===== config.mk =====
export PLATFORM = asap7
export DESIGN_NAME = tl_addr_router
export DESIGN_NICKNAME = d
export VERILOG_FILES = /design/src/rtl/tl_addr_router.sv
export SDC_FILE = /design/constraint.sdc
export NUM_CORES = 1
export LEC_CHECK = 0
export BUFFER_PORTS_ARGS = -buffer_cell BUFx2_ASAP7_75t_R
export CAP_MARGIN = 40
export CORE_MARGIN = 1
export CORE_UTILIZATION = 38
export CORNER = TC
export CTS_BUF_LIST = BUFx4_ASAP7_75t_R BUFx8_ASAP7_75t_R
export DETAILED_ROUTE_END_ITERATION = 8
export PLACE_DENSITY = 0.95
export SLEW_MARGIN = 20
export SYNTH_ARGS = -nofsm -noshare
export SYNTH_HDL_FRONTEND = slang
export SYNTH_SLANG_ARGS = --single-unit

===== constraint.sdc =====
# times in ps, capacitances in fF
create_clock -name clock -period 440 [get_ports clock]
set_input_delay 44 -clock clock [delete_from_list [all_inputs] [get_ports clock]]
set_output_delay 44 -clock clock [all_outputs]
set_load 2 [all_outputs]

===== src/rtl/tl_addr_router.sv =====
// TileLink-UL A/D router: decodes A-channel addresses onto N slave regions plus an
// internal error responder, and returns D beats in request order.
module tl_addr_router #(
    parameter int N_SLAVES = 2,
    parameter int ADDR_W   = 32,
    parameter int DATA_W   = 32,
    parameter int SRC_W    = 4,
    parameter int MAX_OUT  = 4,
    parameter logic [N_SLAVES*ADDR_W-1:0] REGION_BASE = {32'h2000, 32'h0000},
    parameter logic [N_SLAVES*ADDR_W-1:0] REGION_SIZE = {32'h2000, 32'h2000}
) (
    input  logic                           clock,
    input  logic                           reset,
    // master A
    input  logic                           a_valid,
    output logic                           a_ready,
    input  logic [2:0]                     a_opcode,
    input  logic [2:0]                     a_size,
    input  logic [SRC_W-1:0]               a_source,
    input  logic [ADDR_W-1:0]              a_address,
    input  logic [DATA_W/8-1:0]            a_mask,
    input  logic [DATA_W-1:0]              a_data,
    // master D
    output logic                           d_valid,
    input  logic                           d_ready,
    output logic [2:0]                     d_opcode,
    output logic [2:0]                     d_size,
    output logic [SRC_W-1:0]               d_source,
    output logic [DATA_W-1:0]              d_data,
    output logic                           d_denied,
    // slave A
    output logic [N_SLAVES-1:0]            s_a_valid,
    input  logic [N_SLAVES-1:0]            s_a_ready,
    output logic [2:0]                     s_a_opcode,
    output logic [2:0]                     s_a_size,
    output logic [SRC_W-1:0]               s_a_source,
    output logic [ADDR_W-1:0]              s_a_address,
    output logic [DATA_W/8-1:0]            s_a_mask,
    output logic [DATA_W-1:0]              s_a_data,
    // slave D
    input  logic [N_SLAVES-1:0]            s_d_valid,
    output logic [N_SLAVES-1:0]            s_d_ready,
    input  logic [N_SLAVES*3-1:0]          s_d_opcode,
    input  logic [N_SLAVES*3-1:0]          s_d_size,
    input  logic [N_SLAVES*SRC_W-1:0]      s_d_source,
    input  logic [N_SLAVES*DATA_W-1:0]     s_d_data,
    input  logic [N_SLAVES-1:0]            s_d_denied,
    // status
    output logic [N_SLAVES:0]              route_oh,
    output logic [$clog2(MAX_OUT+1)-1:0]   outstanding,
    output logic                           err_hit
);

    localparam int TGT_W = $clog2(N_SLAVES + 1);
    localparam int CNT_W = $clog2(MAX_OUT + 1);
    localparam logic [TGT_W-1:0] ERR_TGT = TGT_W'(N_SLAVES);
    localparam logic [CNT_W-1:0] CNT_MAX = CNT_W'(MAX_OUT);

    logic [CNT_W-1:0] cnt_q, cnt_d;
    logic [TGT_W-1:0] cur_tgt_q, cur_tgt_d;
    logic             err_full_q, err_full_d;
    logic [2:0]       err_opcode_q, err_opcode_d;
    logic [2:0]       err_size_q, err_size_d;
    logic [SRC_W-1:0] err_source_q, err_source_d;
    logic             err_hit_q, err_hit_d;

    logic [N_SLAVES-1:0] hit;
    logic [TGT_W-1:0]    tgt;
    logic                stall;
    logic                a_fire;
    logic                d_fire;
    logic                err_fire;

    // Per-region decode; the subtraction only matters once address >= base, so it never wraps.
    generate
        for (genvar gi = 0; gi < N_SLAVES; gi++) begin : g_dec
            logic [ADDR_W-1:0] base;
            logic [ADDR_W-1:0] size;
            assign base    = REGION_BASE[gi*ADDR_W +: ADDR_W];
            assign size    = REGION_SIZE[gi*ADDR_W +: ADDR_W];
            assign hit[gi] = (a_address >= base) && ((a_address - base) < size);
        end
    endgenerate

    always_comb begin
        tgt = ERR_TGT;
        for (int i = N_SLAVES - 1; i >= 0; i--) begin
            if (hit[i]) begin
                tgt = TGT_W'(i);
            end
        end
        route_oh      = '0;
        route_oh[tgt] = 1'b1;
    end

    // Holding new requests while a different target has responses pending keeps D in order.
    always_comb begin
        stall     = (cnt_q == CNT_MAX) || ((cnt_q != '0) && (tgt != cur_tgt_q));
        a_ready   = 1'b0;
        s_a_valid = '0;
        if (!stall) begin
            if (tgt == ERR_TGT) begin
                a_ready = !err_full_q;
            end else begin
                for (int i = 0; i < N_SLAVES; i++) begin
                    if (tgt == TGT_W'(i)) begin
                        a_ready      = s_a_ready[i];
                        s_a_valid[i] = a_valid;
                    end
                end
            end
        end
    end

    assign s_a_opcode  = a_opcode;
    assign s_a_size    = a_size;
    assign s_a_source  = a_source;
    assign s_a_address = a_address;
    assign s_a_mask    = a_mask;
    assign s_a_data    = a_data;

    always_comb begin
        d_valid   = 1'b0;
        d_opcode  = 3'd0;
        d_size    = 3'd0;
        d_source  = '0;
        d_data    = '0;
        d_denied  = 1'b0;
        s_d_ready = '0;
        if (cnt_q != '0) begin
            if (cur_tgt_q == ERR_TGT) begin
                d_valid  = err_full_q;
                d_opcode = (err_opcode_q == 3'd4) ? 3'd1 : 3'd0;
                d_size   = err_size_q;
                d_source = err_source_q;
                d_denied = 1'b1;
            end else begin
                for (int i = 0; i < N_SLAVES; i++) begin
                    if (cur_tgt_q == TGT_W'(i)) begin
                        d_valid      = s_d_valid[i];
                        d_opcode     = s_d_opcode[i*3 +: 3];
                        d_size       = s_d_size[i*3 +: 3];
                        d_source     = s_d_source[i*SRC_W +: SRC_W];
                        d_data       = s_d_data[i*DATA_W +: DATA_W];
                        d_denied     = s_d_denied[i];
                        s_d_ready[i] = d_ready;
                    end
                end
            end
        end
    end

    always_comb begin
        a_fire   = a_valid && a_ready;
        d_fire   = d_valid && d_ready;
        err_fire = a_fire && (tgt == ERR_TGT);

        cnt_d = cnt_q;
        if (a_fire && !d_fire) begin
            cnt_d = cnt_q + CNT_W'(1);
        end else if (!a_fire && d_fire) begin
            cnt_d = cnt_q - CNT_W'(1);
        end

        cur_tgt_d = a_fire ? tgt : cur_tgt_q;

        err_full_d   = err_full_q;
        err_opcode_d = err_opcode_q;
        err_size_d   = err_size_q;
        err_source_d = err_source_q;
        if (err_fire) begin
            err_full_d   = 1'b1;
            err_opcode_d = a_opcode;
            err_size_d   = a_size;
            err_source_d = a_source;
        end else if (d_fire && (cur_tgt_q == ERR_TGT)) begin
            err_full_d = 1'b0;
        end

        err_hit_d = err_fire;
    end

    always_ff @(posedge clock or negedge reset) begin
        if (!reset) begin
            cnt_q        <= '0;
            cur_tgt_q    <= '0;
            err_full_q   <= 1'b0;
            err_opcode_q <= 3'd0;
            err_size_q   <= 3'd0;
            err_source_q <= '0;
            err_hit_q    <= 1'b0;
        end else begin
            cnt_q        <= cnt_d;
            cur_tgt_q    <= cur_tgt_d;
            err_full_q   <= err_full_d;
            err_opcode_q <= err_opcode_d;
            err_size_q   <= err_size_d;
            err_source_q <= err_source_d;
            err_hit_q    <= err_hit_d;
        end
    end

    assign outstanding = cnt_q;
    assign err_hit     = err_hit_q;

endmodule


===== asap7_excerpts/config.mk =====
# From asap7/config.mk (excerpt)
# The design's config.mk overrides what is set with ?=.
export DONT_USE_CELLS          = *x1p*_ASAP7* *xp*_ASAP7*
export DONT_USE_CELLS          += SDF* ICG*
export MIN_ROUTING_LAYER       ?= M2
export MIN_CLK_ROUTING_LAYER   ?= M4
export MAX_ROUTING_LAYER       ?= M7

===== asap7_excerpts/tech.lef =====
# From asap7/lef/asap7_tech_1x_201209.lef (excerpt)
LAYER M1
  TYPE ROUTING ;
  DIRECTION VERTICAL ;
  PITCH 0.036 ;
  WIDTH 0.018 ;
END M1
LAYER M2
  TYPE ROUTING ;
  DIRECTION HORIZONTAL ;
  WIDTH 0.018 ;
  PITCH 0.045 0.036 ;
END M2
LAYER M3
  TYPE ROUTING ;
  DIRECTION VERTICAL ;
  PITCH 0.036 ;
  WIDTH 0.018 ;
END M3
LAYER M4
  TYPE ROUTING ;
  DIRECTION HORIZONTAL ;
  PITCH 0.048 ;
  WIDTH 0.024 ;
END M4
LAYER M5
  TYPE ROUTING ;
  DIRECTION VERTICAL ;
  PITCH 0.048 ;
  WIDTH 0.024 ;
END M5
LAYER M6
  TYPE ROUTING ;
  DIRECTION HORIZONTAL ;
  PITCH 0.064 ;
  WIDTH 0.032 ;
END M6
LAYER M7
  TYPE ROUTING ;
  DIRECTION VERTICAL ;
  PITCH 0.064 ;
  WIDTH 0.032 ;
  TYPE ROUTING ;
  DIRECTION VERTICAL ;
END M7
# From asap7/lef/asap7sc7p5t_28_R_1x_220121a.lef (excerpt)
SITE asap7sc7p5t
  CLASS CORE ;
  SIZE 0.054 BY 0.270 ;
END asap7sc7p5t

===== asap7_excerpts/setRC.tcl =====
# From asap7/setRC.tcl (excerpt)
# kohm/um and fF/um, for estimates until the routed wires are extracted.
set_layer_rc -layer M2 -resistance 4.62311E-02 -capacitance 1.84542E-01
set_layer_rc -layer M3 -resistance 3.63251E-02 -capacitance 1.53955E-01
set_layer_rc -layer M4 -resistance 2.03083E-02 -capacitance 1.89434E-01
set_layer_rc -layer M5 -resistance 1.93005E-02 -capacitance 1.71593E-01
set_layer_rc -layer M6 -resistance 1.18619E-02 -capacitance 1.76146E-01
set_layer_rc -layer M7 -resistance 1.25311E-02 -capacitance 1.47030E-01
set_wire_rc -signal -resistance 3.23151E-02 -capacitance 1.73323E-01
set_wire_rc -clock -resistance 5.13971E-02 -capacitance 1.44549E-01

===== asap7_excerpts/cells.lib =====
/* Excerpt of the cell library that the flow read, with its values unchanged. Cells: for some kinds
   of gate, the type with the most instances after synthesis of the first run. It also covers part
   of the worst setup path after synthesis of the first run. Delay tables are given for some arcs of
   that path. The other tables are samples, cut to their first index points. Units and nominal
   conditions, the same in each file, are given once. Other cells, attributes and tables are
   omitted. */
/* asap7/lib/NLDM/asap7sc7p5t_AO_RVT_TT_nldm_211120.lib.gz */
library (asap7sc7p5t_AO_RVT_TT_nldm_211120) {
  delay_model : table_lookup;
  capacitive_load_unit (1,ff);
  leakage_power_unit : "1pW";
  time_unit : "1ps";
  voltage_unit : "1V";
  nom_temperature : 25;
  nom_voltage : 0.7;
  operating_conditions (PVT_0P7V_25C) {
    process : 1;
    temperature : 25;
    voltage : 0.7;
  }
  cell (AO21x1_ASAP7_75t_R) {
    area : 0.08748;
    leakage_power () {
      value : 121.333;
    }
    pin (Y) {
      direction : output;
      function : "(A1 * A2) + (B)";
    }
    pin (A1) {
      direction : input;
      capacitance : 0.556025;
      rise_capacitance : 0.556025;
      fall_capacitance : 0.547479;
    }
    pin (A2) {
      direction : input;
      capacitance : 0.57002;
      rise_capacitance : 0.57002;
      fall_capacitance : 0.56961;
    }
    pin (B) {
      direction : input;
      capacitance : 0.570737;
      rise_capacitance : 0.56451;
      fall_capacitance : 0.570737;
    }
  }
}
/* asap7/lib/NLDM/asap7sc7p5t_INVBUF_RVT_TT_nldm_220122.lib.gz */
library (asap7sc7p5t_INVBUF_RVT_TT_nldm_211120) {
  power_lut_template (power_template_7x7_x1) {
    variable_1 : input_transition_time;
    variable_2 : total_output_net_capacitance;
  }
  cell (BUFx2_ASAP7_75t_R) {
    area : 0.0729;
    leakage_power () {
      value : 136.426;
    }
    pin (Y) {
      direction : output;
      function : "A";
      internal_power () {
        related_pin : "A";
        rise_power (power_template_7x7_x1) {
          index_1 ("5, 10");
          index_2 ("1.44, 2.88, 5.76");
          values ( \
            "0.173793, 0.182104, 0.189609", \
            "0.170148, 0.177769, 0.186268" \
          );
        }
      }
    }
    pin (A) {
      direction : input;
      capacitance : 0.534279;
      rise_capacitance : 0.534279;
      fall_capacitance : 0.53423;
    }
  }
  cell (INVx1_ASAP7_75t_R) {
    area : 0.04374;
    leakage_power () {
      value : 51.1588;
    }
    pin (Y) {
      direction : output;
      function : "!A";
    }
    pin (A) {
      direction : input;
      capacitance : 0.619928;
      rise_capacitance : 0.619928;
      fall_capacitance : 0.619647;
    }
  }
}
/* asap7/lib/NLDM/asap7sc7p5t_SEQ_RVT_TT_nldm_220123.lib */
library (asap7sc7p5t_SEQ_RVT_TT_nldm_220123) {
  lu_table_template (delay_template_7x7) {
    variable_1 : input_net_transition;
    variable_2 : total_output_net_capacitance;
  }
  cell (DFFASRHQNx1_ASAP7_75t_R) {
    area : 0.37908;
    pin (QN) {
      direction : output;
      function : "IQN";
      timing () {
        related_pin : "CLK";
        timing_sense : non_unate;
        timing_type : rising_edge;
        cell_fall (delay_template_7x7) {
          index_1 ("5, 10, 20, 40, 80, 160, 320");
          index_2 ("0.72, 1.44, 2.88, 5.76, 11.52, 23.04, 46.08");
          values ( \
            "52.3163, 58.133, 67.2161, 80.6453, 102.26, 141.037, 216.121", \
            "54.0278, 59.8579, 68.9454, 82.3745, 103.994, 142.767, 217.848", \
            "57.3852, 63.2169, 72.3062, 85.7377, 107.359, 146.133, 221.215", \
            "63.0432, 68.8819, 77.9739, 91.4094, 113.046, 151.79, 226.828", \
            "71.2421, 77.1001, 86.1947, 99.6339, 121.274, 160.028, 235.072", \
            "82.509, 88.3227, 97.4044, 110.844, 132.466, 171.227, 246.26", \
            "97.6352, 103.419, 112.47, 125.896, 147.549, 186.348, 261.403" \
          );
        }
      }
    }
    pin (CLK) {
      direction : input;
      capacitance : 0.462899;
      rise_capacitance : 0.462899;
      fall_capacitance : 0.461096;
    }
    pin (D) {
      direction : input;
      capacitance : 0.561679;
      rise_capacitance : 0.561679;
      fall_capacitance : 0.558755;
    }
    pin (RESETN) {
      direction : input;
      capacitance : 0.73979;
      rise_capacitance : 0.73979;
      fall_capacitance : 0.737324;
    }
    pin (SETN) {
      direction : input;
      capacitance : 1.07945;
      rise_capacitance : 1.07724;
      fall_capacitance : 1.07945;
    }
    ff (IQN,IQNN) {
      clear : "!SETN";
      clocked_on : "CLK";
      next_state : "!D";
      preset : "!RESETN";
    }
  }
}
/* asap7/lib/NLDM/asap7sc7p5t_SIMPLE_RVT_TT_nldm_211120.lib.gz */
library (asap7sc7p5t_SIMPLE_RVT_TT_nldm_211120) {
  lu_table_template (delay_template_7x7_x1) {
    variable_1 : input_net_transition;
    variable_2 : total_output_net_capacitance;
  }
  power_lut_template (power_template_7x7_x1) {
    variable_1 : input_transition_time;
    variable_2 : total_output_net_capacitance;
  }
  cell (AND2x2_ASAP7_75t_R) {
    area : 0.08748;
    leakage_power () {
      value : 149.786;
    }
    pin (Y) {
      direction : output;
      function : "(A * B)";
      internal_power () {
        related_pin : "B";
        rise_power (power_template_7x7_x1) {
          index_1 ("5, 10, 20");
          index_2 ("1.44, 2.88");
          values ( \
            "0.175097, 0.183024", \
            "0.171715, 0.179555", \
            "0.165623, 0.170173" \
          );
        }
      }
    }
    pin (A) {
      direction : input;
      capacitance : 0.483326;
      rise_capacitance : 0.483326;
      fall_capacitance : 0.470103;
    }
    pin (B) {
      direction : input;
      capacitance : 0.526322;
      rise_capacitance : 0.526025;
      fall_capacitance : 0.526322;
    }
  }
  cell (OR4x1_ASAP7_75t_R) {
    area : 0.10206;
    pin (Y) {
      direction : output;
      function : "(A) + (B) + (C) + (D)";
      timing () {
        related_pin : "C";
        timing_sense : positive_unate;
        timing_type : combinational;
        cell_fall (delay_template_7x7_x1) {
          index_1 ("5, 10, 20, 40, 80, 160, 320");
          index_2 ("0.72, 1.44, 2.88, 5.76, 11.52, 23.04, 46.08");
          values ( \
            "35.9731, 40.037, 46.6531, 57.6871, 77.3839, 115.103, 189.812", \
            "37.0221, 41.0928, 47.6996, 58.7343, 78.4318, 116.153, 190.878", \
            "39.0437, 43.1296, 49.7185, 60.7637, 80.4681, 118.192, 192.902", \
            "42.902, 46.9748, 53.553, 64.5761, 84.3151, 121.999, 196.723", \
            "48.9047, 53.1594, 59.9944, 71.2785, 91.1183, 128.847, 203.599", \
            "57.799, 62.252, 69.3914, 80.9664, 101.113, 139.253, 214.079", \
            "72.4638, 77.395, 85.0351, 97.0847, 117.632, 155.857, 231.049" \
          );
        }
      }
    }
    pin (A) {
      direction : input;
      capacitance : 0.596175;
      rise_capacitance : 0.596175;
      fall_capacitance : 0.592498;
    }
    pin (B) {
      direction : input;
      capacitance : 0.551855;
      rise_capacitance : 0.541074;
      fall_capacitance : 0.551855;
    }
    pin (C) {
      direction : input;
      capacitance : 0.547777;
      rise_capacitance : 0.537029;
      fall_capacitance : 0.547777;
    }
    pin (D) {
      direction : input;
      capacitance : 0.567232;
      rise_capacitance : 0.554792;
      fall_capacitance : 0.567232;
    }
  }
}

The excerpt's cells in the synthesized netlist of the first run
{ "synth_cells_by_type": {"columns": ["cell", "n", "total_area_um2"], "rows": [
  ["BUFx2", 96, 6.998],
  ["AND2x2", 92, 8.048],
  ["AO21x1", 51, 4.461],
  ["INVx1", 21, 0.919],
  ["DFFASRHQNx1", 17, 6.444],
  ["OR4x1", 7, 0.714],
  ["types not in the excerpt (24)", 83, 9.010],
  ["all cells", 367, 36.596]
]} }

Worst setup path after synthesis of the first run, arc by arc
OpenSTA, ideal clock, no wires.
{ "synth_launch": {"path_kind": "register -> register", "launch_clk_at_ps": 0.0} }
{ "synth_path_arcs": {"columns": ["cell", "arc", "edges", "in_slew_ps", "fanout", "output_load_fF", "cell_delay_ps", "out_arrival_ps"], "rows": [
  ["DFFASRHQNx1", "CLK -> QN", "rise -> fall", 0.0, 1, 0.53, 49.1, 49.1],
  ["BUFx2", "A -> Y", "fall -> fall", 19.5, 7, 5.87, 32.0, 81.1],
  ["AND2x2", "A -> Y", "fall -> fall", 24.1, 5, 2.58, 29.3, 110.4],
  ["OR4x1", "D -> Y", "fall -> fall", 14.7, 2, 1.54, 43.1, 153.5],
  ["OA21x2", "A2 -> Y", "fall -> fall", 19.9, 1, 0.55, 26.1, 179.5],
  ["OR4x1", "C -> Y", "fall -> fall", 8.8, 2, 1.44, 40.8, 220.4],
  ["OR3x1", "C -> Y", "fall -> fall", 19.2, 3, 2.96, 40.8, 261.2],
  ["BUFx6f", "A -> Y", "fall -> fall", 26.6, 10, 6.39, 25.9, 287.1],
  ["OAI21x1", "B -> Y", "fall -> rise", 12.4, 1, 0.56, 7.8, 294.9]
]} }
{ "synth_capture": {"t_arrival_ps": 294.9, "required_time_ps": 411.4, "slack_ps": 116.4} }

==> key figures, run 1 <==
Synth
  • Synth top area share: 0.2199
  • Synthesized area: 36.60 sq um
  • Area leader, netlist: AND2x2
  • Post-Syn Instances: 367
  • Sequential share of the synthesized area: 0.1761
  • Synth unique cells: 30
  • Top cells by area, synth: AND2x2, BUFx2, DFFASRHQNx1
  • Post-Syn Area per Cell: 0.09972 sq um
  • Synth warn: 1
  • Yosys reg bits: 17

GRT
  • Largest net degree at the start of global routing: 49
  • First-pass GRT wire length: 1668 microns
  • Vias in the first global route: 3629
  • GRT overflow: 0
  • GRT Util Overall: 0.09019

Placement
  • HPWL after detailed placement: 952.6 microns
  • I/O Buffers: 207
  • Placed Cells: 567
  • Place WS: 77.22 ps
  • GPL Wtd Cong: 0.5929

Clock network
  • Clk sinks: 17
  • Setup bufs post-CTS: 0
  • Later-pin clock latency in the skew report: 50 ps
  • Root buffer cell: BUFx4
  • Clk pin slew, worst setup/hold paths: 21 ps
  • Htree depth: 1
  • Cts bufs inserted: 3
  • Post-cts resize count: 0
  • Max Root-Sink Buffers: 2
  • CTS tree: done

Routing
  • Avg WL per Cell: 1.918 microns
  • WL M3: 453 microns
  • Vias: 3609
  • DRT Wirelength: 1097 microns
  • M4 routed WL: 198 microns
  • Antenna Nets Post-Route: 0
  • Highest Signal Layer: M6
  • DRC: 0
  • DRT Pass-1 Iters: 4
  • Initial DRC count: 31
  • M2 WL: 317 microns
  • Vias per Instance: 6.309

Critical path
  • Slowest-stage cell, CP: DFFASRHQNx1
  • Crit path buf inv count: 1
  • CP most frequent cell: AND2x2
  • Delay-heaviest family, CP: simple AND/OR/NAND/NOR gates
  • Cells along the critical path: NAND3x1 > AND2x2 > OAI21x1 > AND4x2 > AND2x2 > BUFx2
  • Setup crit start kind: flip-flop
  • Register-to-register setup slack: 78 ps
  • Crit path arrival time: 366 ps
  • Critical path endpoint category: output port
  • Req. time, crit path: 396 ps
  • Critical path class: flip-flop to output port
  • Crit path largest cell delay: 87 ps
  • Crit path max fanout: 17

Finish
  • Final #Nets: 673
  • Final Non-Filler Cells: 572
  • N_diodes: 0
  • Commonest non-fill, non-tap cells in the layout: BUFx2, AND2x2, AO21x1, INVx1
  • Ratio of cells with drive above 1 in the final layout: 0.6600
  • Most common cell after layout, fill and taps aside: BUFx2
  • Area delta synth->final: 31.04%

Floorplan
  • Initial Util: 0.3852
  • # IOs: 306
  • DIE AREA: 139.5 sq um
  • Core Region: 95.00 sq um
  • Die W: 11.81 microns
  • Standard-cell row count: 36
  • Die Ht: 11.81 microns

STA
  • RSZ-0062 raised after global routing: false
  • Slew @ Worst Pin: 116.4 ps
  • Relative slew slack: 0.6362
  • Hold Fails Final Rpt: 0
  • Final hold slack: 12.64 ps
  • Final slew viol count: 0
  • Min Tclk post-route: 410.1 ps
  • Final Setup Violations: 0
  • Tcrit/Tclk final: 0.9320
  • Setup slack after layout: 29.91 ps
  • Fmax: 2438 MHz
  • Setup Total Neg Slack: 0 ps
  • Layout Skew: 1.904 ps

Pwr
  • Peak VDD IR: 2363 uV
  • Power density over the cells: 5990 nW/um^2
  • Leak Pwr: 0.03924 uW
  • Overall power: 287.3 uW

Outcome
  • Outcome: finished, final reports clean

Hold path
  • HP Class: primary input to asynchronous set/reset pin

Flow run
  • Max capacitance violation total: 0
-- power by group --
part / internal (uW) / total [uW] / switching, uW
registers: 32.6 / 39.4 / 6.85
logic: 118 / 220 / 103
clock network: 12.9 / 27.4 / 14.5
-- metal layers --
metal / GRT usage / vias up
M7: 0 / -
M6: 0.01324 / 0
M5: 0.05211 / 30
M4: 0.04187 / 150
M3: 0.1744 / 339
M2: 0.1698 / 1691
M1: - / 1399
-- area by class of cell --
cell class	instances	area, sq um
timing repair buffer	211	15.43
inverter	22	0.9769
fill	488	47.05
multi-input combinational	229	21.90
clock inverter	1	0.05832
sequential	17	6.444
clock buffer	3	0.3062
tie	17	0.7436
tap	72	2.100
-- flip-flops by register name, summed over array words and instances (netlist names) --
name and flops:
err_source_q 4, err_opcode_q 3, err_size_q 3, outstanding 3
cur_tgt_q 2, err_full_q 1, err_hit 1
-- per-stage QoR --
stage / utilization / instance area, sq um
2_1_floorplan: - / 37.30
3_3_place_gp: 0.5002 / 47.52
3_5_place_dp: 0.5002 / 47.52
4_1_cts: 0.5048 / 47.95
5_1_grt: 0.5048 / 47.95
6_report: 0.5048 / 47.95
-- Yosys cell counts --
cell type	count
BUFx2	96
AND2x2	92
AO21x1	51
INVx1	21
DFFASRHQNx1	17
AND4x1	14
AO21x2	9
OR3x1	8
AND3x1	7
AO22x1	7
OA21x2	7
OR4x1	7
NAND2x1	5
OAI21x1	4
AND5x1	2
AO221x1	2
NOR2x1	2
NOR3x1	2
OA211x2	2
XNOR2x2	2
AND4x2	1
AOI211x1	1
AOI21x1	1
BUFx3	1
BUFx6f	1
INVx2	1
NAND3x1	1
OA31x2	1
OR5x1	1
TIEHIx1	1
-- final timing paths --
| path | startpoint | end | cells past startpoint |
|---|---|---|---|
| worst max-delay path | outstanding[0] | s_a_valid[0] | 6 |
| worst min-delay path | reset | err_source_q[3] | 2 |
| worst max register to register | outstanding[0] | cur_tgt_q[1] | 7 |
| worst min register to register | err_full_q | err_full_q | 1 |
| max in group asynchronous | reset | outstanding[2] | 2 |
| min in group clock | a_source[3] | err_source_q[3] | 3 |
-- cells by family (layout without fill, tap and decap cells) --
kind of cell	after synthesis	count (layout)	share of synthesized area
and+or+nand+nor	142	142	0.3570
AOI/OAI and AO/OA	85	85	0.2327
buffers and inverters	120	237	0.2243
xor gates and xnor gates	2	2	0.008765
DFF	17	17	0.1761
other	1	17	0.001195
-- repair_timing --
action / in CTS / in global routing
hold buffers: 1 / 0
endpoints found under the setup margin: 0 / 0
hold endpoints to repair: 17 / 0
Power figures use the tool's default switching activity.
==> run 2, diff against run 1 <==
- CTS_BUF_LIST: BUFx4_ASAP7_75t_R BUFx8_ASAP7_75t_R -> BUFx16f_ASAP7_75t_R
==> run 2 against run 1 <==
Against the previous run:
- sequential cell count unchanged
- wire length increased by 0.64%
- hold slack improved by 4.4 ps
- clock-buffer cell count unchanged
- sequential share of layout area decreased by 0.16 points
- critical path type unchanged
- largest cell class unchanged
==> key figures, run 2 (synthesis results as in run 1) <==
Outcome
  • Outcome: finished, final reports clean

GRT
  • GRT Util Overall: 0.09116
  • Vias in the first global route: 3627
  • GRT overflow: 0
  • First-pass GRT wire length: 1681 microns
  • Largest net degree at the start of global routing: 49

Routing
  • Antenna Nets Post-Route: 0
  • DRC: 0
  • DRT Pass-1 Iters: 4
  • Vias per Instance: 6.308
  • Highest Signal Layer: M6
  • DRT Wirelength: 1104 microns
  • M4 routed WL: 196 microns
  • M2 WL: 320 microns
  • WL M3: 459 microns
  • Vias: 3602
  • Avg WL per Cell: 1.933 microns
  • Initial DRC count: 52

Placement
  • Place WS: 77.22 ps
  • GPL Wtd Cong: 0.5929
  • I/O Buffers: 207
  • HPWL after detailed placement: 952.6 microns
  • Placed cell areas: 47.52 sq um
  • Placed Cells: 567

STA
  • Hold Fails Final Rpt: 0
  • Min Tclk post-route: 393.4 ps
  • Slew @ Worst Pin: 117.8 ps
  • Setup Total Neg Slack: 0 ps
  • Final slew viol count: 0
  • RSZ-0062 raised after global routing: false
  • Relative slew slack: 0.6317
  • Tcrit/Tclk final: 0.8940
  • Layout Skew: 1.551 ps
  • Fmax: 2542 MHz
  • Final hold slack: 17.02 ps
  • Setup slack after layout: 46.62 ps
  • Final Setup Violations: 0

Critical path
  • Crit path max fanout: 17
  • Critical path class: flip-flop to output port
  • R2R depth: 7
  • Register-to-register setup slack: 80 ps
  • Worst reg2reg path startpoint: outstanding[0]
  • FF-to-FF End: cur_tgt_q[1]
  • Critical path endpoint category: output port
  • Setup crit start kind: flip-flop
  • Req. time, crit path: 396 ps
  • Crit path arrival time: 349 ps

Pwr
  • Power density over the cells: 6741 nW/um^2
  • Leak Pwr: 0.04035 uW
  • Peak VDD IR: 2338 uV

Finish
  • Final #Nets: 672
  • Ratio of cells with drive above 1 in the final layout: 0.6593
  • Post-route design area: 48.54 sq um
  • Area delta synth->final: 32.63%
  • Most common cell after layout, fill and taps aside: BUFx2
  • Top reg by flops: err_source_q
  • Commonest non-fill, non-tap cells in the layout: BUFx2, AND2x2, AO21x1, INVx1
  • Final Non-Filler Cells: 571
  • N_diodes: 0
  • Largest register FFs: 4

Clock network
  • Later-pin clock latency in the skew report: 36 ps
  • CTS tree: done
  • Setup bufs post-CTS: 0
  • Clk sinks: 17
  • Cts bufs inserted: 3
  • Max Root-Sink Buffers: 2
  • Root buffer cell: BUFx16f
  • Post-cts resize count: 0
  • Htree depth: 1
  • CTS Hold Bufs: 0
  • Clk pin slew, worst setup/hold paths: 9 ps

Floorplan
  • Standard-cell row count: 36
  • Die Ht: 11.81 microns
  • DIE AREA: 139.5 sq um
  • # IOs: 306
  • Die W: 11.81 microns
  • Core Region: 95.00 sq um
  • Initial Util: 0.3852

Flow run
  • Max capacitance violation total: 0

Hold path
  • HP Class: primary input to asynchronous set/reset pin
## run 2: changes by cell type in the layout (fill, tap and decap cells not counted)
cell,previous run,this run
BUFx16f,0,3
BUFx2,208,207
BUFx4,3,0
## run 2: layout make-up
cell class	instances	area [sq um]
repair buffers	210	15.35
well taps	72	2.100
flip-flops and latches	17	6.444
multi-input cells	229	21.90
clock inverters	1	0.05832
clock buffers	3	0.9623
inverters	22	0.9769
fillers	483	46.47
tie cells	17	0.7436
## run 2: metal layers
layer / GRT usage / vias to the layer above
M1: - / 1397
M2: 0.1706 / 1698
M3: 0.1773 / 327
M4: 0.04274 / 150
M5: 0.05211 / 30
M6: 0.01324 / 0
M7: 0 / -
## run 2: how the worst max path moves through the flow
stage                         from           end  slack, ps  cells after the start
global route        outstanding[0]  s_a_valid[1]         36                      6
global placement     a_address[20]  cur_tgt_q[1]         82                      8
CTS                 outstanding[0]  s_a_valid[0]         49                      6
floorplan           outstanding[0]    err_full_q        116                      8
finish              outstanding[0]  s_a_valid[0]         47                      6
detailed placement   a_address[20]  cur_tgt_q[1]         77                      8
## run 2: critical path, cell delays in order, from the launching register on
cell and delay [ps]:
DFFASRHQNx1 84, NAND3x1 55, AND2x2 42, OAI21x1 10, AND4x2 65, AND2x2 32
BUFx2 21
## run 2: through the flow
stage | power [uW] | util
2_1_floorplan | 200.8 | -
3_3_place_gp | 259.8 | 0.5002
3_5_place_dp | 262.3 | 0.5002
4_1_cts | 329.2 | 0.5109
5_1_grt | 339.2 | 0.5109
6_report | 327.2 | 0.5109
## run 2: power breakdown
part	switching, uW	total (uW)	internal (uW)
logic	103	221	118
clock network	18.8	66.5	47.7
registers	6.97	40.0	33.0
total	129	327	198
==> run 3, diff against run 2 <==
- MAX_ROUTING_LAYER: default -> M5
==> run 3 against run 2 <==
Against the previous run:
- cell area unchanged
- largest cell class unchanged
- core utilization unchanged
- largest power group unchanged
- power is essentially flat
- critical path depth unchanged
- first-iteration DRC count is 56% higher
- sequential cell count is the same
- highest routed layer is now M5
- clock-buffer cell count did not move
- register-to-register slack about the same
- sequential power about the same
- clock skew down 0.15 ps
==> key figures, run 3 (synthesis results as in run 1) <==
Outcome
  • Outcome: finished, final reports clean

Flow run
  • Max capacitance violation total: 0

Finish
  • Area delta synth->final: 32.63%
  • Commonest non-fill, non-tap cells in the layout: BUFx2, AND2x2, AO21x1, INVx1
  • Top reg by flops: err_source_q
  • Ratio of cells with drive above 1 in the final layout: 0.6593
  • Largest register FFs: 4
  • N_diodes: 0
  • Final #Nets: 672
  • Most common cell after layout, fill and taps aside: BUFx2

Critical path
  • Setup crit start kind: flip-flop
  • Crit path arrival time: 350 ps
  • Critical path depth: 6
  • R2R depth: 7
  • Cells along the critical path: NAND3x1 > AND2x2 > OAI21x1 > AND4x2 > AND2x2 > BUFx2
  • Crit path buf inv count: 1
  • Crit path max fanout: 17
  • Req. time, crit path: 396 ps
  • Critical path class: flip-flop to output port
  • Slowest-stage cell, CP: DFFASRHQNx1
  • Critical path endpoint category: output port
  • CP most frequent cell: AND2x2
  • Delay-heaviest family, CP: simple AND/OR/NAND/NOR gates
  • Crit path largest cell delay: 84 ps

STA
  • Relative slew slack: 0.6351
  • Layout Skew: 1.396 ps
  • RSZ-0062 raised after global routing: false
  • Final hold slack: 17.52 ps
  • Min Tclk post-route: 394.3 ps
  • Final slew viol count: 0
  • Setup Total Neg Slack: 0 ps
  • Tcrit/Tclk final: 0.8961
  • Hold Fails Final Rpt: 0
  • Final Setup Violations: 0
  • Slew @ Worst Pin: 116.8 ps
  • Setup slack after layout: 45.72 ps
  • Fmax: 2536 MHz

Placement
  • I/O Buffers: 207
  • HPWL after detailed placement: 961.9 microns
  • GPL Wtd Cong: 0.6641
  • Place WS: 76.84 ps

Clock network
  • Htree depth: 1
  • CTS Hold Bufs: 0
  • Cts bufs inserted: 3
  • Root buffer cell: BUFx16f
  • CTS tree: done
  • Clk sinks: 17
  • Clk pin slew, worst setup/hold paths: 10 ps
  • Later-pin clock latency in the skew report: 36 ps
  • Max Root-Sink Buffers: 2
  • Post-cts resize count: 0
  • Setup bufs post-CTS: 0

Routing
  • Avg WL per Cell: 1.946 microns
  • DRT Wirelength: 1111 microns
  • Vias per Instance: 6.257
  • M4 routed WL: 171 microns
  • M2 WL: 360 microns
  • WL M3: 456 microns
  • Highest Signal Layer: M5
  • DRC: 0
  • Initial DRC count: 81
  • Vias: 3573
  • DRT Pass-1 Iters: 2
  • Antenna Nets Post-Route: 0

GRT
  • GRT Util Overall: 0.1205
  • Vias in the first global route: 3650
  • Largest net degree at the start of global routing: 49
  • First-pass GRT wire length: 1696 microns
  • GRT overflow: 0

Pwr
  • Leak Pwr: 0.04035 uW
  • Peak VDD IR: 2437 uV
  • Power density over the cells: 6741 nW/um^2

Floorplan
  • Die W: 11.81 microns
  • DIE AREA: 139.5 sq um
  • # IOs: 306
  • Die Ht: 11.81 microns
  • Standard-cell row count: 36
  • Initial Util: 0.3852
  • Core Region: 95.00 sq um

Hold path
  • HP Class: primary input to asynchronous set/reset pin
==> run 3: cell counts in the layout (fill, tap and decap cells not counted) <==
No cell type changed its count.
==> run 3: cell type report <==
| type | count | area [sq um] |
|---|---|---|
| Tap cell | 72 | 2.100 |
| Clock inverter | 1 | 0.05832 |
| Inverter | 22 | 0.9769 |
| Sequential cell | 17 | 6.444 |
| Fill cell | 485 | 46.47 |
| Timing Repair Buffer | 210 | 15.35 |
| Tie cell | 17 | 0.7436 |
| Multi-Input combinational cell | 229 | 21.90 |
| Clock buffer | 3 | 0.9623 |
==> run 3: layer usage <==
layer  global-route usage  vias to the layer above
M2                 0.1817                     1694
M4                0.04536                      176
M3                 0.1759                      306
M5                0.05422                        0
M6                      -                        0
M1                      -                     1397
M7                      -                        -
==> run 3: where the power goes <==
group / internal [uW] / switching, uW
sequential: 33.0 / 6.92
clock: 47.7 / 18.9
combinational: 118 / 103
total: 198 / 129
==> run 3: worst paths after layout <==
path / start / endpoint / slack (ps)
worst max-delay path: outstanding[0] / s_a_valid[0] / 46
worst min-delay path: reset / err_opcode_q[0] / 18
worst max register to register: outstanding[0] / cur_tgt_q[1] / 80
worst min register to register: err_full_q / err_full_q / 65
max in group asynchronous: reset / outstanding[2] / 405
min in group clock: a_source[2] / err_source_q[2] / 45
==> run 3: worst reg2reg max path, stage delays in order (launching register included) <==
cell and delay, ps:
DFFASRHQNx1 84, NAND3x1 56, AND2x2 43, OA21x2 19, OR4x1 40, OR3x1 63, INVx2 20, AO21x1 18
==> run 3: per-stage QoR <==
stage / area (sq um) / total power, uW / utilization / std cells
2_1_floorplan: 37.30 / 200.8 / - / 383
3_3_place_gp: 47.52 / 259.8 / 0.5002 / 567
3_5_place_dp: 47.52 / 262.2 / 0.5002 / 567
4_1_cts: 48.54 / 329.2 / 0.5109 / 571
5_1_grt: 48.54 / 339.2 / 0.5109 / 571
6_report: 48.54 / 327.2 / 0.5109 / 571
